Note: the PDK is modified. The flow below ran on IHP SG13G2 with a modified .lib file, in which the cells' delays, pin capacitances and power were randomly rescaled. The results are therefore not those of the original IHP SG13G2. The other PDK files (.lef, .gds, wire RC) are unchanged.

**src/rtl/canvas_write_arbiter_if.sv**
```systemverilog
// ============================================================================
// Module   : canvas_write_arbiter_if
// Brief    : Tool-side pixel streams and canvas write bus of the arbiter.
// Revision : 1.0
// ============================================================================
`default_nettype none

interface canvas_write_arbiter_if #(
  parameter int WIDTH       = 640,
  parameter int HEIGHT      = 480,
  parameter int NUM_LAYERS  = 4,
  parameter int COLOR_WIDTH = 3
);
  localparam int c_XW = $clog2(WIDTH);
  localparam int c_YW = $clog2(HEIGHT);

  logic [2:0]             layer;
  logic [NUM_LAYERS-1:0]  layer_visible;
  logic                   clear_req;
  logic                   fh_valid;
  logic [c_XW-1:0]        fh_x;
  logic [c_YW-1:0]        fh_y;
  logic [COLOR_WIDTH-1:0] fh_color;
  logic                   sh_valid;
  logic                   sh_ready;
  logic [c_XW-1:0]        sh_x;
  logic [c_YW-1:0]        sh_y;
  logic [COLOR_WIDTH-1:0] sh_color;
  logic [NUM_LAYERS-1:0]  canvas_we;
  logic [c_XW-1:0]        tool_x;
  logic [c_YW-1:0]        tool_y;
  logic [COLOR_WIDTH-1:0] tool_color;
  logic                   busy;
  logic                   clear_done;

  modport slave (
    input  layer, layer_visible, clear_req,
    input  fh_valid, fh_x, fh_y, fh_color,
    input  sh_valid, sh_x, sh_y, sh_color,
    output sh_ready, canvas_we, tool_x, tool_y, tool_color, busy, clear_done
  );

  modport master (
    output layer, layer_visible, clear_req,
    output fh_valid, fh_x, fh_y, fh_color,
    output sh_valid, sh_x, sh_y, sh_color,
    input  sh_ready, canvas_we, tool_x, tool_y, tool_color, busy, clear_done
  );
endinterface

`default_nettype wire

```
**src/rtl/canvas_write_arbiter.sv**
```systemverilog
// ============================================================================
// Module   : canvas_write_arbiter
// Brief    : Shares the single canvas write path between freehand, shape and
//            layer-clear writers; one registered write per cycle.
// Revision : 1.0
// ============================================================================
`default_nettype none

module canvas_write_arbiter #(
  parameter int                     WIDTH       = 640,
  parameter int                     HEIGHT      = 480,
  parameter int                     NUM_LAYERS  = 4,
  parameter int                     COLOR_WIDTH = 3,
  parameter logic [COLOR_WIDTH-1:0] COLOR_NONE  = '0
) (
  input  logic                  clk,
  input  logic                  reset,
  canvas_write_arbiter_if.slave bus
);
  localparam int c_XW = $clog2(WIDTH);
  localparam int c_YW = $clog2(HEIGHT);

  typedef enum logic [0:0] {SERVE = 1'b0, CLEAR = 1'b1} state_t;
  typedef enum logic [0:0] {GR_FH = 1'b0, GR_SH = 1'b1} grant_t;

  state_t                 r_state, w_next_state;
  grant_t                 r_last_grant, w_last_grant;
  logic [2:0]             r_target, w_target;
  logic [c_XW-1:0]        r_cx, w_cx;
  logic [c_YW-1:0]        r_cy, w_cy;
  logic                   r_sweep_end, w_sweep_end;
  logic [NUM_LAYERS-1:0]  r_canvas_we, w_canvas_we;
  logic [c_XW-1:0]        r_tool_x, w_tool_x;
  logic [c_YW-1:0]        r_tool_y, w_tool_y;
  logic [COLOR_WIDTH-1:0] r_tool_color, w_tool_color;
  logic                   r_busy, w_busy;
  logic                   r_clear_done, w_clear_done;
  logic                   w_sh_ready;

  logic [NUM_LAYERS-1:0]  w_sel, w_tsel;
  logic                   w_fh_ok, w_sh_ok;
  logic [c_XW-1:0]        w_ax, w_adv_x;
  logic [c_YW-1:0]        w_ay, w_adv_y;
  logic                   w_adv_last;

  // One-hot decode of the selected layer and of the latched clear target
  always_comb begin
    w_sel  = '0;
    w_tsel = '0;
    for (int i = 0; i < NUM_LAYERS; i++) begin
      if (32'(bus.layer) == i + 1) w_sel[i]  = 1'b1;
      if (32'(r_target)  == i + 1) w_tsel[i] = 1'b1;
    end
  end

  assign w_fh_ok = (|(w_sel & bus.layer_visible)) &&
                   (32'(bus.fh_x) < WIDTH) && (32'(bus.fh_y) < HEIGHT);
  assign w_sh_ok = (|(w_sel & bus.layer_visible)) &&
                   (32'(bus.sh_x) < WIDTH) && (32'(bus.sh_y) < HEIGHT);

  // Raster successor of the coordinate being written this cycle
  always_comb begin
    w_ax       = (r_state == CLEAR) ? r_cx : '0;
    w_ay       = (r_state == CLEAR) ? r_cy : '0;
    w_adv_last = (32'(w_ax) == WIDTH - 1) && (32'(w_ay) == HEIGHT - 1);
    w_adv_x    = w_ax;
    w_adv_y    = w_ay;
    if (32'(w_ax) == WIDTH - 1) begin
      w_adv_x = '0;
      if (!w_adv_last) w_adv_y = w_ay + c_YW'(1);
    end else begin
      w_adv_x = w_ax + c_XW'(1);
    end
  end

  always_comb begin
    w_next_state = r_state;
    w_last_grant = r_last_grant;
    w_target     = r_target;
    w_cx         = r_cx;
    w_cy         = r_cy;
    w_sweep_end  = r_sweep_end;
    w_canvas_we  = '0;
    w_tool_x     = r_tool_x;
    w_tool_y     = r_tool_y;
    w_tool_color = r_tool_color;
    w_busy       = 1'b0;
    w_clear_done = 1'b0;
    w_sh_ready   = 1'b0;
    case (r_state)
      SERVE: begin
        w_sh_ready = !bus.clear_req && (!bus.fh_valid || r_last_grant == GR_FH);
        if (bus.clear_req) begin
          w_target = bus.layer;
          if (|w_sel) begin
            // The (0,0) write is issued in the request cycle itself
            w_next_state = CLEAR;
            w_busy       = 1'b1;
            w_canvas_we  = w_sel;
            w_tool_x     = '0;
            w_tool_y     = '0;
            w_tool_color = COLOR_NONE;
            w_cx         = w_adv_x;
            w_cy         = w_adv_y;
            w_sweep_end  = w_adv_last;
          end else begin
            w_clear_done = 1'b1;
          end
        end else if (bus.fh_valid && !(bus.sh_valid && r_last_grant == GR_FH)) begin
          w_last_grant = GR_FH;
          w_canvas_we  = w_fh_ok ? w_sel : '0;
          w_tool_x     = bus.fh_x;
          w_tool_y     = bus.fh_y;
          w_tool_color = bus.fh_color;
        end else if (bus.sh_valid) begin
          w_last_grant = GR_SH;
          w_canvas_we  = w_sh_ok ? w_sel : '0;
          w_tool_x     = bus.sh_x;
          w_tool_y     = bus.sh_y;
          w_tool_color = bus.sh_color;
        end
      end
      CLEAR: begin
        if (r_sweep_end) begin
          w_next_state = SERVE;
          w_clear_done = 1'b1;
          w_sweep_end  = 1'b0;
        end else begin
          w_busy       = 1'b1;
          w_canvas_we  = w_tsel;
          w_tool_x     = r_cx;
          w_tool_y     = r_cy;
          w_tool_color = COLOR_NONE;
          w_cx         = w_adv_x;
          w_cy         = w_adv_y;
          w_sweep_end  = w_adv_last;
        end
      end
      default: w_next_state = SERVE;
    endcase
  end

  always_ff @(posedge clk) begin
    if (reset) begin
      r_state      <= SERVE;
      r_last_grant <= GR_SH;
      r_target     <= '0;
      r_cx         <= '0;
      r_cy         <= '0;
      r_sweep_end  <= 1'b0;
      r_canvas_we  <= '0;
      r_tool_x     <= '0;
      r_tool_y     <= '0;
      r_tool_color <= COLOR_NONE;
      r_busy       <= 1'b0;
      r_clear_done <= 1'b0;
    end else begin
      r_state      <= w_next_state;
      r_last_grant <= w_last_grant;
      r_target     <= w_target;
      r_cx         <= w_cx;
      r_cy         <= w_cy;
      r_sweep_end  <= w_sweep_end;
      r_canvas_we  <= w_canvas_we;
      r_tool_x     <= w_tool_x;
      r_tool_y     <= w_tool_y;
      r_tool_color <= w_tool_color;
      r_busy       <= w_busy;
      r_clear_done <= w_clear_done;
    end
  end

  assign bus.sh_ready   = w_sh_ready && !reset;
  assign bus.canvas_we  = r_canvas_we;
  assign bus.tool_x     = r_tool_x;
  assign bus.tool_y     = r_tool_y;
  assign bus.tool_color = r_tool_color;
  assign bus.busy       = r_busy;
  assign bus.clear_done = r_clear_done;

endmodule

`default_nettype wire

```
**src/flat_wrapper.sv**
```systemverilog
// flat-port wrapper written by rule: the top's interface ports become plain ports
module canvas_write_arbiter_flat 
#(
  parameter int                     WIDTH       = 640,
  parameter int                     HEIGHT      = 480,
  parameter int                     NUM_LAYERS  = 4,
  parameter int                     COLOR_WIDTH = 3,
  parameter logic [COLOR_WIDTH-1:0] COLOR_NONE  = '0
)
  (clk, reset, bus_layer, bus_layer_visible, bus_clear_req, bus_fh_valid, bus_fh_x, bus_fh_y, bus_fh_color, bus_sh_valid, bus_sh_x, bus_sh_y, bus_sh_color, bus_sh_ready, bus_canvas_we, bus_tool_x, bus_tool_y, bus_tool_color, bus_busy, bus_clear_done);
  canvas_write_arbiter_if #(.WIDTH(WIDTH), .HEIGHT(HEIGHT), .NUM_LAYERS(NUM_LAYERS), .COLOR_WIDTH(COLOR_WIDTH)) bus_i ();
  input  logic clk;
  input  logic reset;
  input wire logic [$bits(bus_i.layer)-1:0] bus_layer;
  input wire logic [$bits(bus_i.layer_visible)-1:0] bus_layer_visible;
  input wire logic [$bits(bus_i.clear_req)-1:0] bus_clear_req;
  input wire logic [$bits(bus_i.fh_valid)-1:0] bus_fh_valid;
  input wire logic [$bits(bus_i.fh_x)-1:0] bus_fh_x;
  input wire logic [$bits(bus_i.fh_y)-1:0] bus_fh_y;
  input wire logic [$bits(bus_i.fh_color)-1:0] bus_fh_color;
  input wire logic [$bits(bus_i.sh_valid)-1:0] bus_sh_valid;
  input wire logic [$bits(bus_i.sh_x)-1:0] bus_sh_x;
  input wire logic [$bits(bus_i.sh_y)-1:0] bus_sh_y;
  input wire logic [$bits(bus_i.sh_color)-1:0] bus_sh_color;
  output wire logic [$bits(bus_i.sh_ready)-1:0] bus_sh_ready;
  output wire logic [$bits(bus_i.canvas_we)-1:0] bus_canvas_we;
  output wire logic [$bits(bus_i.tool_x)-1:0] bus_tool_x;
  output wire logic [$bits(bus_i.tool_y)-1:0] bus_tool_y;
  output wire logic [$bits(bus_i.tool_color)-1:0] bus_tool_color;
  output wire logic [$bits(bus_i.busy)-1:0] bus_busy;
  output wire logic [$bits(bus_i.clear_done)-1:0] bus_clear_done;
  assign bus_i.layer = bus_layer;
  assign bus_i.layer_visible = bus_layer_visible;
  assign bus_i.clear_req = bus_clear_req;
  assign bus_i.fh_valid = bus_fh_valid;
  assign bus_i.fh_x = bus_fh_x;
  assign bus_i.fh_y = bus_fh_y;
  assign bus_i.fh_color = bus_fh_color;
  assign bus_i.sh_valid = bus_sh_valid;
  assign bus_i.sh_x = bus_sh_x;
  assign bus_i.sh_y = bus_sh_y;
  assign bus_i.sh_color = bus_sh_color;
  assign bus_sh_ready = bus_i.sh_ready;
  assign bus_canvas_we = bus_i.canvas_we;
  assign bus_tool_x = bus_i.tool_x;
  assign bus_tool_y = bus_i.tool_y;
  assign bus_tool_color = bus_i.tool_color;
  assign bus_busy = bus_i.busy;
  assign bus_clear_done = bus_i.clear_done;
  canvas_write_arbiter #(.WIDTH(WIDTH), .HEIGHT(HEIGHT), .NUM_LAYERS(NUM_LAYERS), .COLOR_WIDTH(COLOR_WIDTH), .COLOR_NONE(COLOR_NONE)) u_core (.clk(clk), .reset(reset), .bus(bus_i));
endmodule
```
**config.mk**
```make
export PLATFORM = ihp-sg13g2
export DESIGN_NAME = canvas_write_arbiter_flat
export DESIGN_NICKNAME = d
export VERILOG_FILES = /design/src/rtl/canvas_write_arbiter_if.sv /design/src/rtl/canvas_write_arbiter.sv /design/src/flat_wrapper.sv
export SDC_FILE = /design/constraint.sdc
export NUM_CORES = 1
export LEC_CHECK = 0
export BUFFER_PORTS_ARGS = -buffer_cell sg13g2_buf_2
export CAP_MARGIN = 10
export CORE_MARGIN = 30
export CORE_UTILIZATION = 51
export CTS_BUF_LIST = sg13g2_buf_2 sg13g2_buf_4 sg13g2_buf_8
export DETAILED_ROUTE_END_ITERATION = 8
export LIB_FILES = /design/modified/sg13g2_stdcell_typ_1p20V_25C.lib
export PLACE_DENSITY = 0.8
export SYNTH_ARGS = -nofsm -noshare
export SYNTH_HDL_FRONTEND = slang
export SYNTH_SLANG_ARGS = --single-unit
export TNS_END_PERCENT = 30
```
**constraint.sdc**
```tcl
create_clock -name clk -period 0.95 [get_ports clk]
set_input_delay 0.095 -clock clk [delete_from_list [all_inputs] [get_ports clk]]
set_output_delay 0.095 -clock clk [all_outputs]
set_load 0.005 [all_outputs]
```
**ihp-sg13g2_excerpts/config.mk**
```make
# Some lines of ihp-sg13g2/config.mk
# A value set with ?= is a default, which the design's own settings replace.
export DONT_USE_CELLS += \
sg13g2_lgcp_1 \
sg13g2_sighold \
sg13g2_slgcp_1 \
sg13g2_dfrbp_2
export IO_PLACER_V ?= Metal2
export IO_PLACER_H ?= Metal3
export MIN_ROUTING_LAYER    ?= Metal2
export MAX_ROUTING_LAYER    ?= Metal5
```
**ihp-sg13g2_excerpts/tech.lef**
```lef
# Some lines of ihp-sg13g2/lef/sg13g2_tech.lef
LAYER Metal2
  TYPE ROUTING ;
  DIRECTION VERTICAL ;
  PITCH 0.48 ;
  WIDTH 0.20 ;
END Metal2
LAYER Metal3
  TYPE ROUTING ;
  DIRECTION HORIZONTAL ;
  PITCH 0.42 ;
  WIDTH 0.20 ;
END Metal3
LAYER Metal4
  TYPE ROUTING ;
  DIRECTION VERTICAL ;
  PITCH 0.48 ;
  WIDTH 0.20 ;
END Metal4
LAYER Metal5
  TYPE ROUTING ;
  DIRECTION HORIZONTAL ;
  PITCH 0.42 ;
  WIDTH 0.20 ;
END Metal5
# Some lines of ihp-sg13g2/lef/sg13g2_stdcell.lef
SITE CoreSite
  CLASS CORE ;
  SIZE 0.48 BY 3.78 ;
END CoreSite
```
**ihp-sg13g2_excerpts/setRC.tcl**
```tcl
# Some lines of ihp-sg13g2/setRC.tcl
# Resistance in kohm and capacitance in pF, per um of wire. Final timing uses extracted values instead.
set_layer_rc -layer Metal2 -resistance 2.53519E-03 -capacitance 1.69121E-04
set_layer_rc -layer Metal3 -resistance 1.54329E-03 -capacitance 1.82832E-04
set_layer_rc -layer Metal4 -resistance 6.31424E-04 -capacitance 1.66454E-04
set_layer_rc -layer Metal5 -resistance 6.84051E-04 -capacitance 8.57431E-05
set_wire_rc -signal -resistance 2.07259E-03 -capacitance 1.73072E-04
set_wire_rc -clock -resistance 2.48603E-03 -capacitance 1.44812E-04
```
**ihp-sg13g2_excerpts/modified/cells.lib**
```liberty
/* modified .lib (not the original values) */
/* An excerpt, not the whole library; the values are the modified ones that the flow read. It holds,
   for a selection of cell families, the type with the most instances after synthesis of the first
   run. It also covers part of the worst setup path after layout of the first run. Some of that
   path's arcs have their delay table, with only the index points near the path's slews and loads.
   Of an arc's conditions, only those that set its delay on the path are kept. Further tables are
   examples, with their first few index points only. Everything else is left out. */
/* /design/modified/sg13g2_stdcell_typ_1p20V_25C.lib (modified) */
library (sg13g2_stdcell_typ_1p20V_25C) {
  delay_model : table_lookup;
  capacitive_load_unit (1,pf);
  leakage_power_unit : "1pW";
  time_unit : "1ns";
  voltage_unit : "1V";
  input_threshold_pct_fall : 50;
  input_threshold_pct_rise : 50;
  nom_voltage : 1.2;
  output_threshold_pct_fall : 50;
  output_threshold_pct_rise : 50;
  slew_lower_threshold_pct_fall : 20;
  slew_lower_threshold_pct_rise : 20;
  slew_upper_threshold_pct_fall : 80;
  slew_upper_threshold_pct_rise : 80;
  power_lut_template (POWER_7x7ds1) {
    variable_1 : input_transition_time;
    variable_2 : total_output_net_capacitance;
  }
  lu_table_template (TIMING_DELAY_7x7ds1) {
    variable_1 : input_net_transition;
    variable_2 : total_output_net_capacitance;
  }
  power_lut_template (passive_POWER_7x1ds1) {
    variable_1 : input_transition_time;
  }
  cell (sg13g2_a21oi_1) {
    area : 9.072;
    cell_leakage_power : 120.201;
    pin (Y) {
      direction : "output";
      function : "!((A1*A2)+B1)";
      timing () {
        related_pin : "A1";
        timing_sense : negative_unate;
        timing_type : combinational;
        cell_rise (TIMING_DELAY_7x7ds1) {
          index_1 ("0.0186, 0.0966, 0.174");
          index_2 ("0.001, 0.0234, 0.039");
          values ( \
            "0.0356518, 0.135814, 0.204239", \
            "0.0552123, 0.160483, 0.22923", \
            "0.0659198, 0.181224, 0.250846" \
          );
        }
      }
      internal_power () {
        related_pin : "B1";
        rise_power (POWER_7x7ds1) {
          index_1 ("0.0186, 0.0966");
          index_2 ("0.001, 0.0234, 0.039");
          values ( \
            "0.0024914, 0.00298849, 0.00294263", \
            "0.00242536, 0.00271201, 0.00276537" \
          );
        }
      }
    }
    pin (A1) {
      direction : "input";
      capacitance : 0.00232072;
      rise_capacitance : 0.00229916;
      fall_capacitance : 0.00234228;
    }
    pin (A2) {
      direction : "input";
      capacitance : 0.00234811;
      rise_capacitance : 0.00238378;
      fall_capacitance : 0.00231243;
    }
    pin (B1) {
      direction : "input";
      capacitance : 0.00221628;
      rise_capacitance : 0.00227058;
      fall_capacitance : 0.002162;
    }
  }
  cell (sg13g2_and2_1) {
    area : 9.072;
    cell_leakage_power : 77.0616;
    pin (X) {
      direction : "output";
      function : "(A*B)";
      timing () {
        related_pin : "A";
        timing_sense : positive_unate;
        timing_type : combinational;
        cell_rise (TIMING_DELAY_7x7ds1) {
          index_1 ("0.0186, 0.0966");
          index_2 ("0.001, 0.0234, 0.039");
          values ( \
            "0.08022, 0.163449, 0.21633", \
            "0.11917, 0.203576, 0.256365" \
          );
        }
      }
    }
    pin (A) {
      direction : "input";
      capacitance : 0.00188149;
      rise_capacitance : 0.00188283;
      fall_capacitance : 0.00188015;
    }
    pin (B) {
      direction : "input";
      capacitance : 0.00187673;
      rise_capacitance : 0.00191623;
      fall_capacitance : 0.00183723;
    }
  }
  cell (sg13g2_buf_1) {
    area : 7.2576;
    cell_leakage_power : 94.8726;
    pin (X) {
      direction : "output";
      function : "A";
    }
    pin (A) {
      direction : "input";
      capacitance : 0.00205968;
      rise_capacitance : 0.00208638;
      fall_capacitance : 0.00203299;
    }
  }
  cell (sg13g2_buf_8) {
    area : 23.5872;
    pin (X) {
      direction : "output";
      function : "A";
      timing () {
        related_pin : "A";
        timing_sense : positive_unate;
        timing_type : combinational;
        cell_rise (TIMING_DELAY_7x7ds1) {
          index_1 ("0.0186, 0.0966");
          index_2 ("0.001, 0.1872");
          values ( \
            "0.0664858, 0.153166", \
            "0.111477, 0.199557" \
          );
        }
      }
    }
    pin (A) {
      direction : "input";
      capacitance : 0.00779486;
      rise_capacitance : 0.00792505;
      fall_capacitance : 0.00766468;
    }
  }
  cell (sg13g2_dfrbpq_1) {
    area : 48.9888;
    cell_leakage_power : 245.048;
    pin (Q) {
      direction : "output";
      function : "IQ";
    }
    pin (CLK) {
      direction : "input";
      capacitance : 0.00221574;
      rise_capacitance : 0.00237548;
      fall_capacitance : 0.00202938;
      internal_power () {
        rise_power (passive_POWER_7x1ds1) {
          index_1 ("0.0186, 0.0966, 0.174");
          values ( \
            "0.00950025, 0.00916803, 0.00919073" \
          );
        }
      }
    }
    pin (D) {
      direction : "input";
      capacitance : 0.0011357;
      rise_capacitance : 0.00112762;
      fall_capacitance : 0.00114378;
    }
    pin (RESET_B) {
      direction : "input";
      capacitance : 0.00406933;
      rise_capacitance : 0.00407727;
      fall_capacitance : 0.0040627;
    }
    ff (IQ,IQN) {
      clear : "RESET_B'";
      clocked_on : "CLK";
      next_state : "D";
    }
  }
  cell (sg13g2_dfrbpq_2) {
    area : 50.8032;
    pin (Q) {
      direction : "output";
      function : "IQ";
      timing () {
        related_pin : "CLK";
        timing_sense : non_unate;
        timing_type : rising_edge;
        cell_rise (TIMING_DELAY_7x7ds1) {
          index_1 ("0.0186, 0.0966");
          index_2 ("0.001, 0.0468, 0.078");
          values ( \
            "0.16078, 0.229675, 0.271492", \
            "0.196827, 0.265714, 0.307499" \
          );
        }
      }
    }
    pin (CLK) {
      direction : "input";
      capacitance : 0.00222325;
      rise_capacitance : 0.00238326;
      fall_capacitance : 0.00203657;
    }
    pin (D) {
      direction : "input";
      capacitance : 0.00113862;
      rise_capacitance : 0.00113066;
      fall_capacitance : 0.00114659;
    }
    pin (RESET_B) {
      direction : "input";
      capacitance : 0.00410458;
      rise_capacitance : 0.00411286;
      fall_capacitance : 0.00409767;
    }
    ff (IQ,IQN) {
      clear : "RESET_B'";
      clocked_on : "CLK";
      next_state : "D";
    }
  }
  cell (sg13g2_inv_1) {
    area : 5.4432;
    cell_leakage_power : 40.322;
    pin (Y) {
      direction : "output";
      function : "!(A)";
      timing () {
        related_pin : "A";
        timing_sense : negative_unate;
        timing_type : combinational;
        cell_rise (TIMING_DELAY_7x7ds1) {
          index_1 ("0.0186, 0.0966");
          index_2 ("0.001, 0.0234");
          values ( \
            "0.0178913, 0.0738603", \
            "0.0346551, 0.11082" \
          );
        }
      }
    }
    pin (A) {
      direction : "input";
      capacitance : 0.00252336;
      rise_capacitance : 0.0025689;
      fall_capacitance : 0.00247782;
    }
  }
  cell (sg13g2_mux2_1) {
    area : 18.144;
    cell_leakage_power : 231.559;
    pin (X) {
      direction : "output";
      function : "(!S*A0)+(S*A1)";
      timing () {
        related_pin : "A0";
        timing_sense : positive_unate;
        timing_type : combinational;
        cell_rise (TIMING_DELAY_7x7ds1) {
          index_1 ("0.0186, 0.0966, 0.174");
          index_2 ("0.001, 0.0234, 0.039");
          values ( \
            "0.0583219, 0.110455, 0.143224", \
            "0.0845385, 0.136917, 0.169757", \
            "0.102379, 0.155416, 0.188362" \
          );
        }
      }
      internal_power () {
        related_pin : "S";
        rise_power (POWER_7x7ds1) {
          index_1 ("0.0186, 0.0966, 0.174");
          index_2 ("0.001, 0.0234, 0.039");
          values ( \
            "0.0084414, 0.00879535, 0.00882093", \
            "0.00835645, 0.00869246, 0.00874677", \
            "0.00832743, 0.0085976, 0.00865489" \
          );
        }
      }
    }
    pin (A0) {
      direction : "input";
      capacitance : 0.00247469;
      rise_capacitance : 0.00251248;
      fall_capacitance : 0.00243689;
    }
    pin (A1) {
      direction : "input";
      capacitance : 0.0025673;
      rise_capacitance : 0.00260494;
      fall_capacitance : 0.00252966;
    }
    pin (S) {
      direction : "input";
      capacitance : 0.00449478;
      rise_capacitance : 0.00453597;
      fall_capacitance : 0.00445359;
    }
  }
  cell (sg13g2_nand2_1) {
    area : 7.2576;
    cell_leakage_power : 65.8089;
    pin (Y) {
      direction : "output";
      function : "!(A*B)";
    }
    pin (A) {
      direction : "input";
      capacitance : 0.00227988;
      rise_capacitance : 0.00231284;
      fall_capacitance : 0.00224693;
    }
    pin (B) {
      direction : "input";
      capacitance : 0.00235271;
      rise_capacitance : 0.00244586;
      fall_capacitance : 0.00225956;
    }
  }
  cell (sg13g2_nand2_2) {
    area : 10.8864;
    pin (Y) {
      direction : "output";
      function : "!(A*B)";
      timing () {
        related_pin : "B";
        timing_sense : negative_unate;
        timing_type : combinational;
        cell_fall (TIMING_DELAY_7x7ds1) {
          index_1 ("0.0186, 0.0966");
          index_2 ("0.001, 0.0468, 0.078");
          values ( \
            "0.0275026, 0.109212, 0.163735", \
            "0.0470315, 0.139525, 0.194636" \
          );
        }
      }
    }
    pin (A) {
      direction : "input";
      capacitance : 0.00441738;
      rise_capacitance : 0.00449053;
      fall_capacitance : 0.00434423;
    }
    pin (B) {
      direction : "input";
      capacitance : 0.00451337;
      rise_capacitance : 0.00470232;
      fall_capacitance : 0.00432442;
    }
  }
  cell (sg13g2_nor2_1) {
    area : 7.2576;
    cell_leakage_power : 49.7541;
    pin (Y) {
      direction : "output";
      function : "!(A+B)";
    }
    pin (A) {
      direction : "input";
      capacitance : 0.00307109;
      rise_capacitance : 0.0030423;
      fall_capacitance : 0.00309987;
    }
    pin (B) {
      direction : "input";
      capacitance : 0.00294825;
      rise_capacitance : 0.0030227;
      fall_capacitance : 0.00287379;
    }
  }
  cell (sg13g2_nor3_2) {
    area : 16.3296;
    pin (Y) {
      direction : "output";
      function : "!(A+B+C)";
      timing () {
        related_pin : "A";
        timing_sense : negative_unate;
        timing_type : combinational;
        cell_rise (TIMING_DELAY_7x7ds1) {
          index_1 ("0.0186, 0.0966");
          index_2 ("0.001, 0.0468, 0.078");
          values ( \
            "0.0502707, 0.197649, 0.296517", \
            "0.0683211, 0.217347, 0.316572" \
          );
        }
      }
    }
    pin (A) {
      direction : "input";
      capacitance : 0.00581729;
      rise_capacitance : 0.00575085;
      fall_capacitance : 0.00588372;
    }
    pin (B) {
      direction : "input";
      capacitance : 0.00580932;
      rise_capacitance : 0.00580765;
      fall_capacitance : 0.00581097;
    }
    pin (C) {
      direction : "input";
      capacitance : 0.00562757;
      rise_capacitance : 0.00580058;
      fall_capacitance : 0.00545455;
    }
  }
  cell (sg13g2_o21ai_1) {
    area : 9.072;
    cell_leakage_power : 68.3856;
    pin (Y) {
      direction : "output";
      function : "!((A1+A2)*B1)";
      timing () {
        related_pin : "B1";
        timing_sense : negative_unate;
        timing_type : combinational;
        when : "(!A1 * A2)";
        cell_rise (TIMING_DELAY_7x7ds1) {
          index_1 ("0.0186, 0.0966");
          index_2 ("0.001, 0.0234");
          values ( \
            "0.0259492, 0.102824", \
            "0.0494921, 0.145783" \
          );
        }
      }
    }
    pin (A1) {
      direction : "input";
      capacitance : 0.0030344;
      rise_capacitance : 0.00311776;
      fall_capacitance : 0.00295103;
    }
    pin (A2) {
      direction : "input";
      capacitance : 0.00300654;
      rise_capacitance : 0.00317479;
      fall_capacitance : 0.00283829;
    }
    pin (B1) {
      direction : "input";
      capacitance : 0.00288867;
      rise_capacitance : 0.00296966;
      fall_capacitance : 0.00280768;
    }
  }
  cell (sg13g2_or4_1) {
    area : 14.5152;
    cell_leakage_power : 71.9832;
    pin (X) {
      direction : "output";
      function : "(A+B+C+D)";
      timing () {
        related_pin : "C";
        timing_sense : positive_unate;
        timing_type : combinational;
        cell_fall (TIMING_DELAY_7x7ds1) {
          index_1 ("0.0966, 0.174");
          index_2 ("0.001, 0.0234");
          values ( \
            "0.232157, 0.337763", \
            "0.25801, 0.364649" \
          );
        }
      }
    }
    pin (A) {
      direction : "input";
      capacitance : 0.0024067;
      rise_capacitance : 0.00241895;
      fall_capacitance : 0.00239445;
    }
    pin (B) {
      direction : "input";
      capacitance : 0.00232235;
      rise_capacitance : 0.00235499;
      fall_capacitance : 0.00228972;
    }
    pin (C) {
      direction : "input";
      capacitance : 0.00229188;
      rise_capacitance : 0.00233929;
      fall_capacitance : 0.00224448;
    }
    pin (D) {
      direction : "input";
      capacitance : 0.00221553;
      rise_capacitance : 0.00231251;
      fall_capacitance : 0.00211855;
    }
  }
  cell (sg13g2_tiehi) {
    area : 7.2576;
    cell_leakage_power : 31.9364;
    pin (L_HI) {
      direction : "output";
      function : "1";
    }
  }
  cell (sg13g2_xnor2_1) {
    area : 14.5152;
    cell_leakage_power : 134.389;
    pin (Y) {
      direction : "output";
      function : "!(A^B)";
      timing () {
        related_pin : "A";
        timing_sense : non_unate;
        timing_type : combinational;
        cell_rise (TIMING_DELAY_7x7ds1) {
          index_1 ("0.0186, 0.0966");
          index_2 ("0.001, 0.0234, 0.039");
          values ( \
            "0.0478686, 0.164045, 0.243185", \
            "0.0721053, 0.192353, 0.271814" \
          );
        }
      }
    }
    pin (A) {
      direction : "input";
      capacitance : 0.00505961;
      rise_capacitance : 0.00508948;
      fall_capacitance : 0.00502974;
    }
    pin (B) {
      direction : "input";
      capacitance : 0.00457948;
      rise_capacitance : 0.00459865;
      fall_capacitance : 0.00456031;
    }
  }
}
```
# results with the modified .lib
* Cells and area after synthesis of the first run, for the excerpt's cell types
Cells by type:
- dfrbpq_1 | number 52, area 2547.4 um2
- nor2_1 | number 39, area 283.0 um2
- a21oi_1 | number 33, area 299.4 um2
- o21ai_1 | number 26, area 235.9 um2
- nand2_1 | number 26, area 188.7 um2
- mux2_1 | number 24, area 435.5 um2
- buf_1 | number 19, area 137.9 um2
- inv_1 | number 14, area 76.2 um2
- and2_1 | number 5, area 45.4 um2
- buf_8 | number 4, area 94.3 um2
- or4_1 | number 4, area 58.1 um2
- nor3_2 | number 1, area 16.3 um2
- xnor2_1 | number 1, area 14.5 um2
- tiehi | number 1, area 7.3 um2
- other types (18) | number 122, area 1362.4 um2
- all cells | number 371, area 5802.2 um2

* Worst setup path after layout of the first run, arc by arc
Extracted parasitics: loads include the wires, and delays are computed at the effective capacitance, not at the whole load.
Start of the path: path kind flip-flop to flip-flop, launch clock arrival 0.2852 ns
Arcs:
- dfrbpq_2 | arc CLK to Q, transitions rise to rise, input wire delay 0.0000 ns, input slew 0.0612 ns, fanout 2, output load 0.0115 pF, arc delay 0.1962 ns, output arrival 0.4814 ns
- buf_8 | arc A to X, transitions rise to rise, input wire delay 0.0000 ns, input slew 0.0358 ns, fanout 7, output load 0.0329 pF, arc delay 0.0912 ns, output arrival 0.5726 ns
- buf_8 | arc A to X, transitions rise to rise, input wire delay 0.0004 ns, input slew 0.0352 ns, fanout 2, output load 0.0083 pF, arc delay 0.0795 ns, output arrival 0.6525 ns
- nand2_2 | arc B to Y, transitions rise to fall, input wire delay 0.0000 ns, input slew 0.0221 ns, fanout 2, output load 0.0098 pF, arc delay 0.0442 ns, output arrival 0.6968 ns
- nor3_2 | arc A to Y, transitions fall to rise, input wire delay 0.0001 ns, input slew 0.0376 ns, fanout 7, output load 0.0330 pF, arc delay 0.1576 ns, output arrival 0.8544 ns
- nand3_1 | arc C to Y, transitions rise to fall, input wire delay 0.0004 ns, input slew 0.1684 ns, fanout 2, output load 0.0145 pF, arc delay 0.1547 ns, output arrival 1.0095 ns
- or4_1 | arc C to X, transitions fall to fall, input wire delay 0.0002 ns, input slew 0.1226 ns, fanout 1, output load 0.0060 pF, arc delay 0.2644 ns, output arrival 1.2742 ns
- o21ai_1 | arc B1 to Y, transitions fall to rise, input wire delay 0.0001 ns, input slew 0.0611 ns, fanout 1, output load 0.0039 pF, arc delay 0.0502 ns, output arrival 1.3244 ns
End of the path: arrival time 1.3244 ns, required time 1.1160 ns, slack -0.2085 ns

# results with the modified .lib
==> results.sh, run 1 <==
export IMPL_outcome="complete, but fails checks"
export IMPL_violations="setup timing"
export IMPL_cts_path_max_buffers=2
export IMPL_gp_congestion=0.5846
export IMPL_worstMarginPinSlew_ns=0.1965
export IMPL_dp_cells=579
export IMPL_peakVddDrop_mv=9.468
export IMPL_antennaDiodeCount=0
export IMPL_die_area_um2=27780
export IMPL_dr_pass1_iters=5
export IMPL_drtIter0Drc=308
export IMPL_grt_pass1_wl_um=25010
export IMPL_setup_slack_ns=-0.2085
export IMPL_start_kind="register"
export IMPL_row_count=28
export IMPL_yosysSeqAreaShare_pct=43.90
export IMPL_wl_per_cell_um=27.29
export IMPL_cts_root_buffer="buf_4"
export IMPL_final_cells=609
export IMPL_setup_violations=46
export IMPL_netlist_instances=371
export IMPL_hp_class="in -> reg"
export IMPL_timing_rr_start="u_core.r_state$_SDFF_PP0_"
export IMPL_io_buffers=84
export IMPL_place_ws_ns=-0.1076
export IMPL_pwr_density_cell_nw_per_um2=582.0
export IMPL_clk_pin_slew_ns=0.06
export IMPL_final_min_clock_period_ns=1.159
export IMPL_ys_types=32
export IMPL_overflow=0
export IMPL_fin_nets=660
export IMPL_skew_ns=0.008669
export IMPL_syn_area_um2=5802
export IMPL_critPathLaunch="u_core.r_state$_SDFF_PP0_"
export IMPL_final_hold_viol_count=0
export IMPL_chipWidth_um=166.7
export IMPL_grt_pass1_vias=3541
export IMPL_finalInstanceArea_um2=8201
export IMPL_place_area_um2=7524
export IMPL_postCtsHoldBufs=0
export IMPL_grt_max_degree=9
export IMPL_drive_gt1_share_pct=26.11
export IMPL_slew_violations=0
export IMPL_hpwl_um=12760
export IMPL_antenna_found_initial=0
export IMPL_vias_per_cell=6.128
export IMPL_cts_tree="done"
export IMPL_rsz0062_at_grt="true"
export IMPL_fanout_violations=0
export IMPL_via_count=3732
export IMPL_path_class="reg -> reg"
export IMPL_post_route_period_util_pct=121.9
export IMPL_drtAntennaViolNets=0
export IMPL_cap_viol_max_count=0
export IMPL_slew_headroom_pct=92.16
export IMPL_avgSynthCellArea_um2=15.64
export IMPL_coreArea_um2=11230
export IMPL_min_from="bus_fh_color[2]"
export IMPL_drt_total_wl_um=16620
export IMPL_floorplan_initialDensity_pct=51.68
export IMPL_ys_flop_type="dfrbpq_1"
export IMPL_max_freq_mhz=863.2
export IMPL_clk_latency_ns=0.29
export IMPL_ios=85
export IMPL_cts_sinks=52
export IMPL_crit_path_end_kind="register"
export IMPL_area_delta_synth_final_pct=41.34
export IMPL_nWellTaps=0
export IMPL_dieHeight_um=166.7
export IMPL_grt_usage_pct=7.913
export IMPL_final_core_util_pct=73.04
export IMPL_post_route_drc_count=0
export IMPL_required_ns=1.12
export IMPL_ys_seq_elements=52
export IMPL_whs_ns=0.05813
export IMPL_cp_max_fo=7
export IMPL_numCtsBuffers=9
export IMPL_crit_arrival_ns=1.32
export IMPL_htreeDepth=3
export IMPL_synth_warnings=1
export IMPL_fillers=497
export IMPL_total_leakage_power_nw=158.7
-- stage by stage --
stage               TNS, ns  power (mW)
finish               -5.414       4.773
global route         -7.980       4.944
CTS                  -2.097       4.758
detailed placement   -3.087       3.560
global placement     -1.944       3.534
floorplan           -0.3386       3.167
-- cells in the final DEF, fill, tap and decap left out, types with 22 or more instances in the layout --
master    count
a21oi_1      31
a221oi_1     22
buf_1        78
buf_2       103
dfrbpq_1     51
mux2_1       24
nor2_1       35
o21ai_1      26
tiehi        52
-- metal layers --
layer | GRT usage (%) | wire length [µm] | vias to the layer above
Metal3 | 11.38 | 6800 | 171
Metal4 | 0 | 838 | 9
Metal1 | - | - | 1830
Metal2 | 21.42 | 8933 | 1722
Metal5 | 0 | 50 | -
-- flip-flops by register name, summed over array words and instances (netlist names), 3 cells and up --
name / count
u_core.bus.canvas_we: 4
u_core.bus.tool_color: 3
u_core.bus.tool_x: 10
u_core.bus.tool_y: 9
u_core.r_cx: 10
u_core.r_cy: 9
u_core.r_target: 3
-- cells by family (layout without fill, tap and decap cells) --
| group | after synthesis | after routing | synth area share, % |
|---|---|---|---|
| flops | 52 | 52 | 43.90 |
| xor+xnor | 1 | 1 | 0.2502 |
| other cells | 1 | 52 | 0.1251 |
| buf+inv | 40 | 227 | 5.973 |
| simple gates | 161 | 161 | 25.30 |
| mux | 24 | 24 | 7.505 |
| compound gates | 92 | 92 | 16.94 |
-- power breakdown --
part | total (mW) | internal, mW | switching, mW
clock network | 1.04 | 0.585 | 0.454
registers | 2.70 | 2.66 | 0.0438
logic | 1.03 | 0.584 | 0.445
-- synthesized netlist by cell type, types with 5 or more instances --
master | count | share of area [%]
a21o_1 | 5 | 1.1
a21oi_1 | 33 | 5.2
a221oi_1 | 22 | 5.5
a22oi_1 | 6 | 1.1
and2_1 | 5 | 0.78
buf_1 | 19 | 2.4
dfrbpq_1 | 52 | 44
inv_1 | 14 | 1.3
mux2_1 | 24 | 7.5
nand2_1 | 26 | 3.3
nand2b_1 | 7 | 1.1
nand3_1 | 15 | 2.3
nand3b_1 | 6 | 1.3
nand4_1 | 14 | 2.6
nor2_1 | 39 | 4.9
nor3_1 | 22 | 3.4
nor4_1 | 5 | 0.94
o21ai_1 | 26 | 4.1
-- final timing paths --
check                                           to  slack (ns)  depth (start not counted)
max                    u_core.r_cy[5]$_SDFFE_PP0P_       -0.21                          7
min          u_core.bus.tool_color[2]$_SDFFE_PP0P_        0.06                          4
max reg2reg            u_core.r_cy[5]$_SDFFE_PP0P_       -0.21                          7
min reg2reg  u_core.bus.tool_color[1]$_SDFFE_PP0P_        0.27                          2
-- repair_timing --
| item | in CTS | in global routing |
|---|---|---|
| endpoints found under the setup margin | 45 | 45 |
| setup buffers | 13 | 3 |
| resized for setup | 40 | 8 |
| pin swaps | 25 | 5 |
-- worst max-delay path, cell delays in order, from the launching register on --
cell and delay [ns]:
dfrbpq_2 0.20, buf_8 0.09, buf_8 0.08, nand2_2 0.04, nor3_2 0.16, nand3_1 0.15
or4_1 0.26, o21ai_1 0.05
-- layout make-up --
class                   count  area [µm²]  area share, %
clock buffers              16       194.1          2.367
tie cells                  52       377.4          4.602
repair buffers            197        2014          24.56
multi-input cells         278        2988          36.44
flip-flops and latches     52        2549          31.08
inverters                  14       78.02         0.9513
No activity file was read; power rests on OpenSTA's default activity.
==> run 2: changes to the inputs <==
--- a/config.mk
+++ b/config.mk
@@ -8,11 +8,11 @@
 export BUFFER_PORTS_ARGS = -buffer_cell sg13g2_buf_2
 export CAP_MARGIN = 10
 export CORE_MARGIN = 30
-export CORE_UTILIZATION = 51
+export CORE_UTILIZATION = 30
 export CTS_BUF_LIST = sg13g2_buf_2 sg13g2_buf_4 sg13g2_buf_8
 export DETAILED_ROUTE_END_ITERATION = 8
 export LIB_FILES = /design/modified/sg13g2_stdcell_typ_1p20V_25C.lib
-export PLACE_DENSITY = 0.8
+export REMOVE_ABC_BUFFERS = 1
 export SYNTH_ARGS = -nofsm -noshare
 export SYNTH_HDL_FRONTEND = slang
 export SYNTH_SLANG_ARGS = --single-unit
# results with the modified .lib
==> results.sh, run 2 (synthesized netlist as in run 1, its figures left out) <==
export IMPL_drive_gt1_share_pct=24.79
export IMPL_crit_path_top_delay_cell="dfrbpq_2"
export IMPL_cts_tree="done"
export IMPL_fillers=1208
export IMPL_post_route_drc_count=0
export IMPL_nWellTaps=0
export IMPL_die_area_um2=39630
export IMPL_slowest_delay_ns=0.20
export IMPL_clk_pin_slew_ns=0.04
export IMPL_grt_pass1_wl_um=23610
export IMPL_critPathMostFrequentCell="a21oi_1"
export IMPL_cp_cell_sequence="buf_8 > nand4_1 > buf_1 > or4_1 > a21oi_1 > o21ai_1 > a21oi_1"
export IMPL_fanout_violations=0
export IMPL_dieHeight_um=199.1
export IMPL_clk_latency_ns=0.21
export IMPL_via_count=3496
export IMPL_slew_violations=0
export IMPL_outcome="complete, but fails checks"
export IMPL_chipWidth_um=199.1
export IMPL_cts_root_buffer="buf_8"
export IMPL_drt_total_wl_um=15400
export IMPL_worstMarginPinSlew_ns=0.1860
export IMPL_violations="setup timing"
export IMPL_rsz0062_at_grt="true"
export IMPL_grt_pass1_vias=3586
export IMPL_setup_slack_ns=-0.09509
export IMPL_wl_per_cell_um=25.28
export IMPL_io_buffers=84
export IMPL_hpwl_um=12760
export IMPL_dp_cells=591
export IMPL_max_freq_mhz=956.9
export IMPL_fin_nets=663
export IMPL_place_ws_ns=-0.1400
export IMPL_setup_violations=18
export IMPL_htreeDepth=3
export IMPL_drtAntennaViolNets=0
export IMPL_start_kind="register"
export IMPL_antenna_found_initial=0
export IMPL_power_frac_clock_pct=28.1
export IMPL_swShare_pct=18.58
export IMPL_seqCellArea_um2=2549
export IMPL_peakVddDrop_mv=7.357
export IMPL_power_mw=5.052
export IMPL_skew_ns=0.003166
export IMPL_pwr_density_cell_nw_per_um2=621.2
export IMPL_multi_input_area_um2=2968
export IMPL_post_route_period_util_pct=110.0
export IMPL_crit_path_end_kind="register"
export IMPL_p_seq_share_pct=53.8
export IMPL_coreArea_um2=18880
export IMPL_grt_usage_pct=5.252
export IMPL_row_count=36
export IMPL_power_internal_mw=4.112
export IMPL_combPwrFrac_pct=18.1
export IMPL_numCtsBuffers=9
export IMPL_slew_headroom_pct=92.58
export IMPL_required_ns=1.05
export IMPL_grt_max_degree=9
export IMPL_area_delta_synth_final_pct=40.15
export IMPL_overflow=0
export IMPL_total_leakage_power_nw=413.0
export IMPL_final_cells=609
export IMPL_switchingPower_mw=0.9387
export IMPL_ios=85
export IMPL_cts_sinks=52
export IMPL_mostFrequentLayoutCells="buf_2, buf_1, tiehi"
export IMPL_mostFrequentLayoutCell="buf_2"
export IMPL_cap_viol_max_count=0
export IMPL_final_core_util_pct=43.08
export IMPL_final_min_clock_period_ns=1.045
export IMPL_dr_pass1_iters=4
export IMPL_floorplan_initialDensity_pct=30.74
export IMPL_drtIter0Drc=134
export IMPL_path_class="reg -> reg"
export IMPL_final_hold_viol_count=0
export IMPL_antennaDiodeCount=0
export IMPL_gp_congestion=0.5229
export IMPL_cts_path_max_buffers=2
export IMPL_vias_per_cell=5.741
export IMPL_crit_arrival_ns=1.14
export IMPL_hp_class="in -> reg"
export IMPL_cp_max_fo=7
==> run 2: through the flow <==
stage                     hold slack, ns  area, µm²  setup TNS (ns)
after CTS                         0.1243       8047          -1.530
after global routing              0.1231       8132          -3.878
final                             0.1368       8132          -1.042
after detailed placement          0.2552       7648          -3.819
after floorplan                   0.1400       5902          -12.36
after global placement            0.2492       7648          -2.686
==> run 2: worst max-delay path, delay by kind of cell (launching register included) <==
family	cells	cell delay, ns
buf+inv	2	0.24
simple gates	2	0.32
flops	1	0.20
compound gates	3	0.17
==> run 2: layer usage <==
layer	wire length, µm	track usage, %	share of wire [%]
Metal5	0	0	0
Metal2	8773	14.17	57
Metal4	504	0.06708	3.3
Metal3	6120	7.514	40
==> run 2: final cells by class <==
class	instances	share of cell area (%)
clock buffer	13	3.057
multi-input combinational	278	36.50
sequential	52	31.35
inverter	14	0.9371
timing repair buffer	200	23.52
tie	52	4.641
==> run 2: worst paths after layout <==
| check | end | startpoint | slack (ns) | cells past startpoint |
|---|---|---|---|---|
| setup / recovery | u_core.r_cy[0]$_SDFFE_PP0P_ | u_core.r_state$_SDFF_PP0_ | -0.1 | 7 |
| hold / removal | u_core.bus.tool_color[1]$_SDFFE_PP0P_ | bus_fh_color[1] | 0.14 | 4 |
| setup reg to reg | u_core.r_cy[0]$_SDFFE_PP0P_ | u_core.r_state$_SDFF_PP0_ | -0.1 | 7 |
| hold reg to reg | u_core.bus.tool_color[0]$_SDFFE_PP0P_ | u_core.bus.tool_color[0]$_SDFFE_PP0P_ | 0.26 | 2 |
==> run 2: repair_timing <==
| action | CTS | global route |
|---|---|---|
| setup buffers | 4 | 2 |
| setup endpoints to repair | 42 | 48 |
| pin swaps | 20 | 7 |
| hold buffers | 0 | 0 |
| gates resized for setup | 22 | 15 |
==> run 2: power groups by stage <==
stage | clock [mW] | sequential (mW) | combinational [mW]
global route | 1.54 | 2.73 | 1.00
global placement | 0 | 2.74 | 0.824
CTS | 1.46 | 2.72 | 0.889
detailed placement | 0 | 2.75 | 0.838
finish | 1.42 | 2.72 | 0.913
floorplan | 0 | 2.75 | 0.323
==> run 3: changes to the inputs <==
--- a/config.mk
+++ b/config.mk
@@ -8,10 +8,11 @@
 export BUFFER_PORTS_ARGS = -buffer_cell sg13g2_buf_2
 export CAP_MARGIN = 10
 export CORE_MARGIN = 30
-export CORE_UTILIZATION = 30
+export CORE_UTILIZATION = 45
 export CTS_BUF_LIST = sg13g2_buf_2 sg13g2_buf_4 sg13g2_buf_8
 export DETAILED_ROUTE_END_ITERATION = 8
 export LIB_FILES = /design/modified/sg13g2_stdcell_typ_1p20V_25C.lib
+export PLACE_DENSITY = 0.72
 export REMOVE_ABC_BUFFERS = 1
 export SYNTH_ARGS = -nofsm -noshare
 export SYNTH_HDL_FRONTEND = slang
# results with the modified .lib
==> results.sh, run 3 (synthesized netlist as in run 1, its figures left out) <==
export IMPL_vias_per_cell=5.673
export IMPL_area_delta_synth_final_pct=38.87
export IMPL_clk_latency_ns=0.28
export IMPL_io_buffers=84
export IMPL_min_from="bus_layer[1]"
export IMPL_setup_slack_ns=-0.1215
export IMPL_required_ns=1.11
export IMPL_violations="setup timing"
export IMPL_cap_viol_max_count=0
export IMPL_fillers=684
export IMPL_cp_max_fo=8
export IMPL_post_route_drc_count=0
export IMPL_critPathLaunch="u_core.r_state$_SDFF_PP0_"
export IMPL_cts_path_max_buffers=2
export IMPL_max_freq_mhz=933.2
export IMPL_tns_ns=-1.827
export IMPL_whs_ns=0.05833
export IMPL_gp_congestion=0.5340
export IMPL_skew_ns=0.008485
export IMPL_floorplan_initialDensity_pct=46.73
export IMPL_die_area_um2=30120
export IMPL_crit_arrival_ns=1.24
export IMPL_fin_nets=671
export IMPL_rsz0062_at_grt="true"
export IMPL_grt_max_degree=9
export IMPL_pwr_density_cell_nw_per_um2=564.6
export IMPL_mostFrequentLayoutCell="buf_2"
export IMPL_start_kind="register"
export IMPL_dieHeight_um=173.6
export IMPL_final_core_util_pct=64.89
export IMPL_via_count=3500
export IMPL_final_min_clock_period_ns=1.072
export IMPL_drive_gt1_share_pct=24.47
export IMPL_wl_per_cell_um=24.35
export IMPL_slew_violations=0
export IMPL_antennaDiodeCount=0
export IMPL_cts_sinks=52
export IMPL_hp_class="in -> reg"
export IMPL_clk_pin_slew_ns=0.06
export IMPL_grt_pass1_vias=3561
export IMPL_dr_pass1_iters=4
export IMPL_post_route_period_util_pct=112.8
export IMPL_drtIter0Drc=161
export IMPL_drt_total_wl_um=15020
export IMPL_drtAntennaViolNets=0
export IMPL_worstMarginPinSlew_ns=0.2045
export IMPL_coreArea_um2=12420
export IMPL_postCtsHoldBufs=0
export IMPL_total_leakage_power_nw=191.1
export IMPL_peakVddDrop_mv=11.10
export IMPL_mostFrequentLayoutCells="buf_2, buf_1, tiehi"
export IMPL_final_hold_viol_count=0
export IMPL_crit_path_end_kind="register"
export IMPL_cts_tree="done"
export IMPL_setup_violations=28
export IMPL_fanout_violations=0
export IMPL_overflow=0
export IMPL_hpwl_um=12170
export IMPL_path_class="reg -> reg"
export IMPL_slew_headroom_pct=91.84
export IMPL_antenna_found_initial=0
export IMPL_numCtsBuffers=9
export IMPL_nWellTaps=0
export IMPL_grt_pass1_wl_um=23090
export IMPL_grt_usage_pct=6.539
export IMPL_timing_rr_start="u_core.r_state$_SDFF_PP0_"
export IMPL_ios=85
export IMPL_outcome="complete, but fails checks"
export IMPL_cts_root_buffer="buf_4"
export IMPL_htreeDepth=3
export IMPL_row_count=29
export IMPL_chipWidth_um=173.6
==> run 3: cell count changes in the layout (fill, tap and decap cells not counted), moves of 2 or more <==
cell   previous run  this run
buf_8            22        12
buf_4             4        13
buf_1            82        90
buf_2           104       106
==> run 3: through the flow <==
step                instance area, µm²  worst slack, ns  instances  total power, mW
detailed placement                7669          -0.1908        597            3.560
CTS                               7972          -0.1089        615            4.551
finish                            8058          -0.1215        617            4.550
global placement                  7669          -0.1469        597            3.541
floorplan                         5902          -0.4155        396            3.075
global route                      8058          -0.2015        617            4.736
==> run 3: routing by layer <==
metal / GRT usage, % / routed length, µm
Metal2: 17.02 / 8462
Metal3: 9.910 / 6265
Metal4: 0 / 293
Metal5: 0 / 0
==> run 3: worst max-delay path, cell delays in order, from the launching register on <==
cell and delay (ns):
dfrbpq_2 0.24, buf_8 0.11, nand3_1 0.09, buf_1 0.12, or3_1 0.17, and2_1 0.10
a22oi_1 0.06, a21oi_1 0.06
==> run 3: worst paths after layout <==
kind,end,slack (ns),cells past startpoint
worst min-delay path,u_core.r_target[1]$_SDFFE_PP0P_,0.06,4
worst max-delay path,u_core.r_cx[6]$_SDFFE_PP0P_,-0.12,7
worst max register to register,u_core.r_cx[6]$_SDFFE_PP0P_,-0.12,7
worst min register to register,u_core.bus.tool_color[0]$_SDFFE_PP0P_,0.26,2
==> run 3: final cells by class <==
cell class | instances | area, µm² | area share [%]
repair buffers | 208 | 1920 | 23.82
multi-input cells | 278 | 2967 | 36.82
flip-flops and latches | 52 | 2551 | 31.66
inverters | 14 | 76.20 | 0.9457
clock buffers | 13 | 166.9 | 2.072
tie cells | 52 | 377.4 | 4.684
==> run 3: power breakdown <==
| group | internal [mW] | switching, mW |
|---|---|---|
| clock network | 0.513 | 0.447 |
| logic | 0.484 | 0.402 |
| registers | 2.66 | 0.0407 |
| total | 3.66 | 0.890 |
==> run 3: timing repair <==
action	in CTS	in global routing
pin swaps	17	13
setup buffers	5	2
gates resized for setup	22	16
endpoints found under the setup margin	46	46
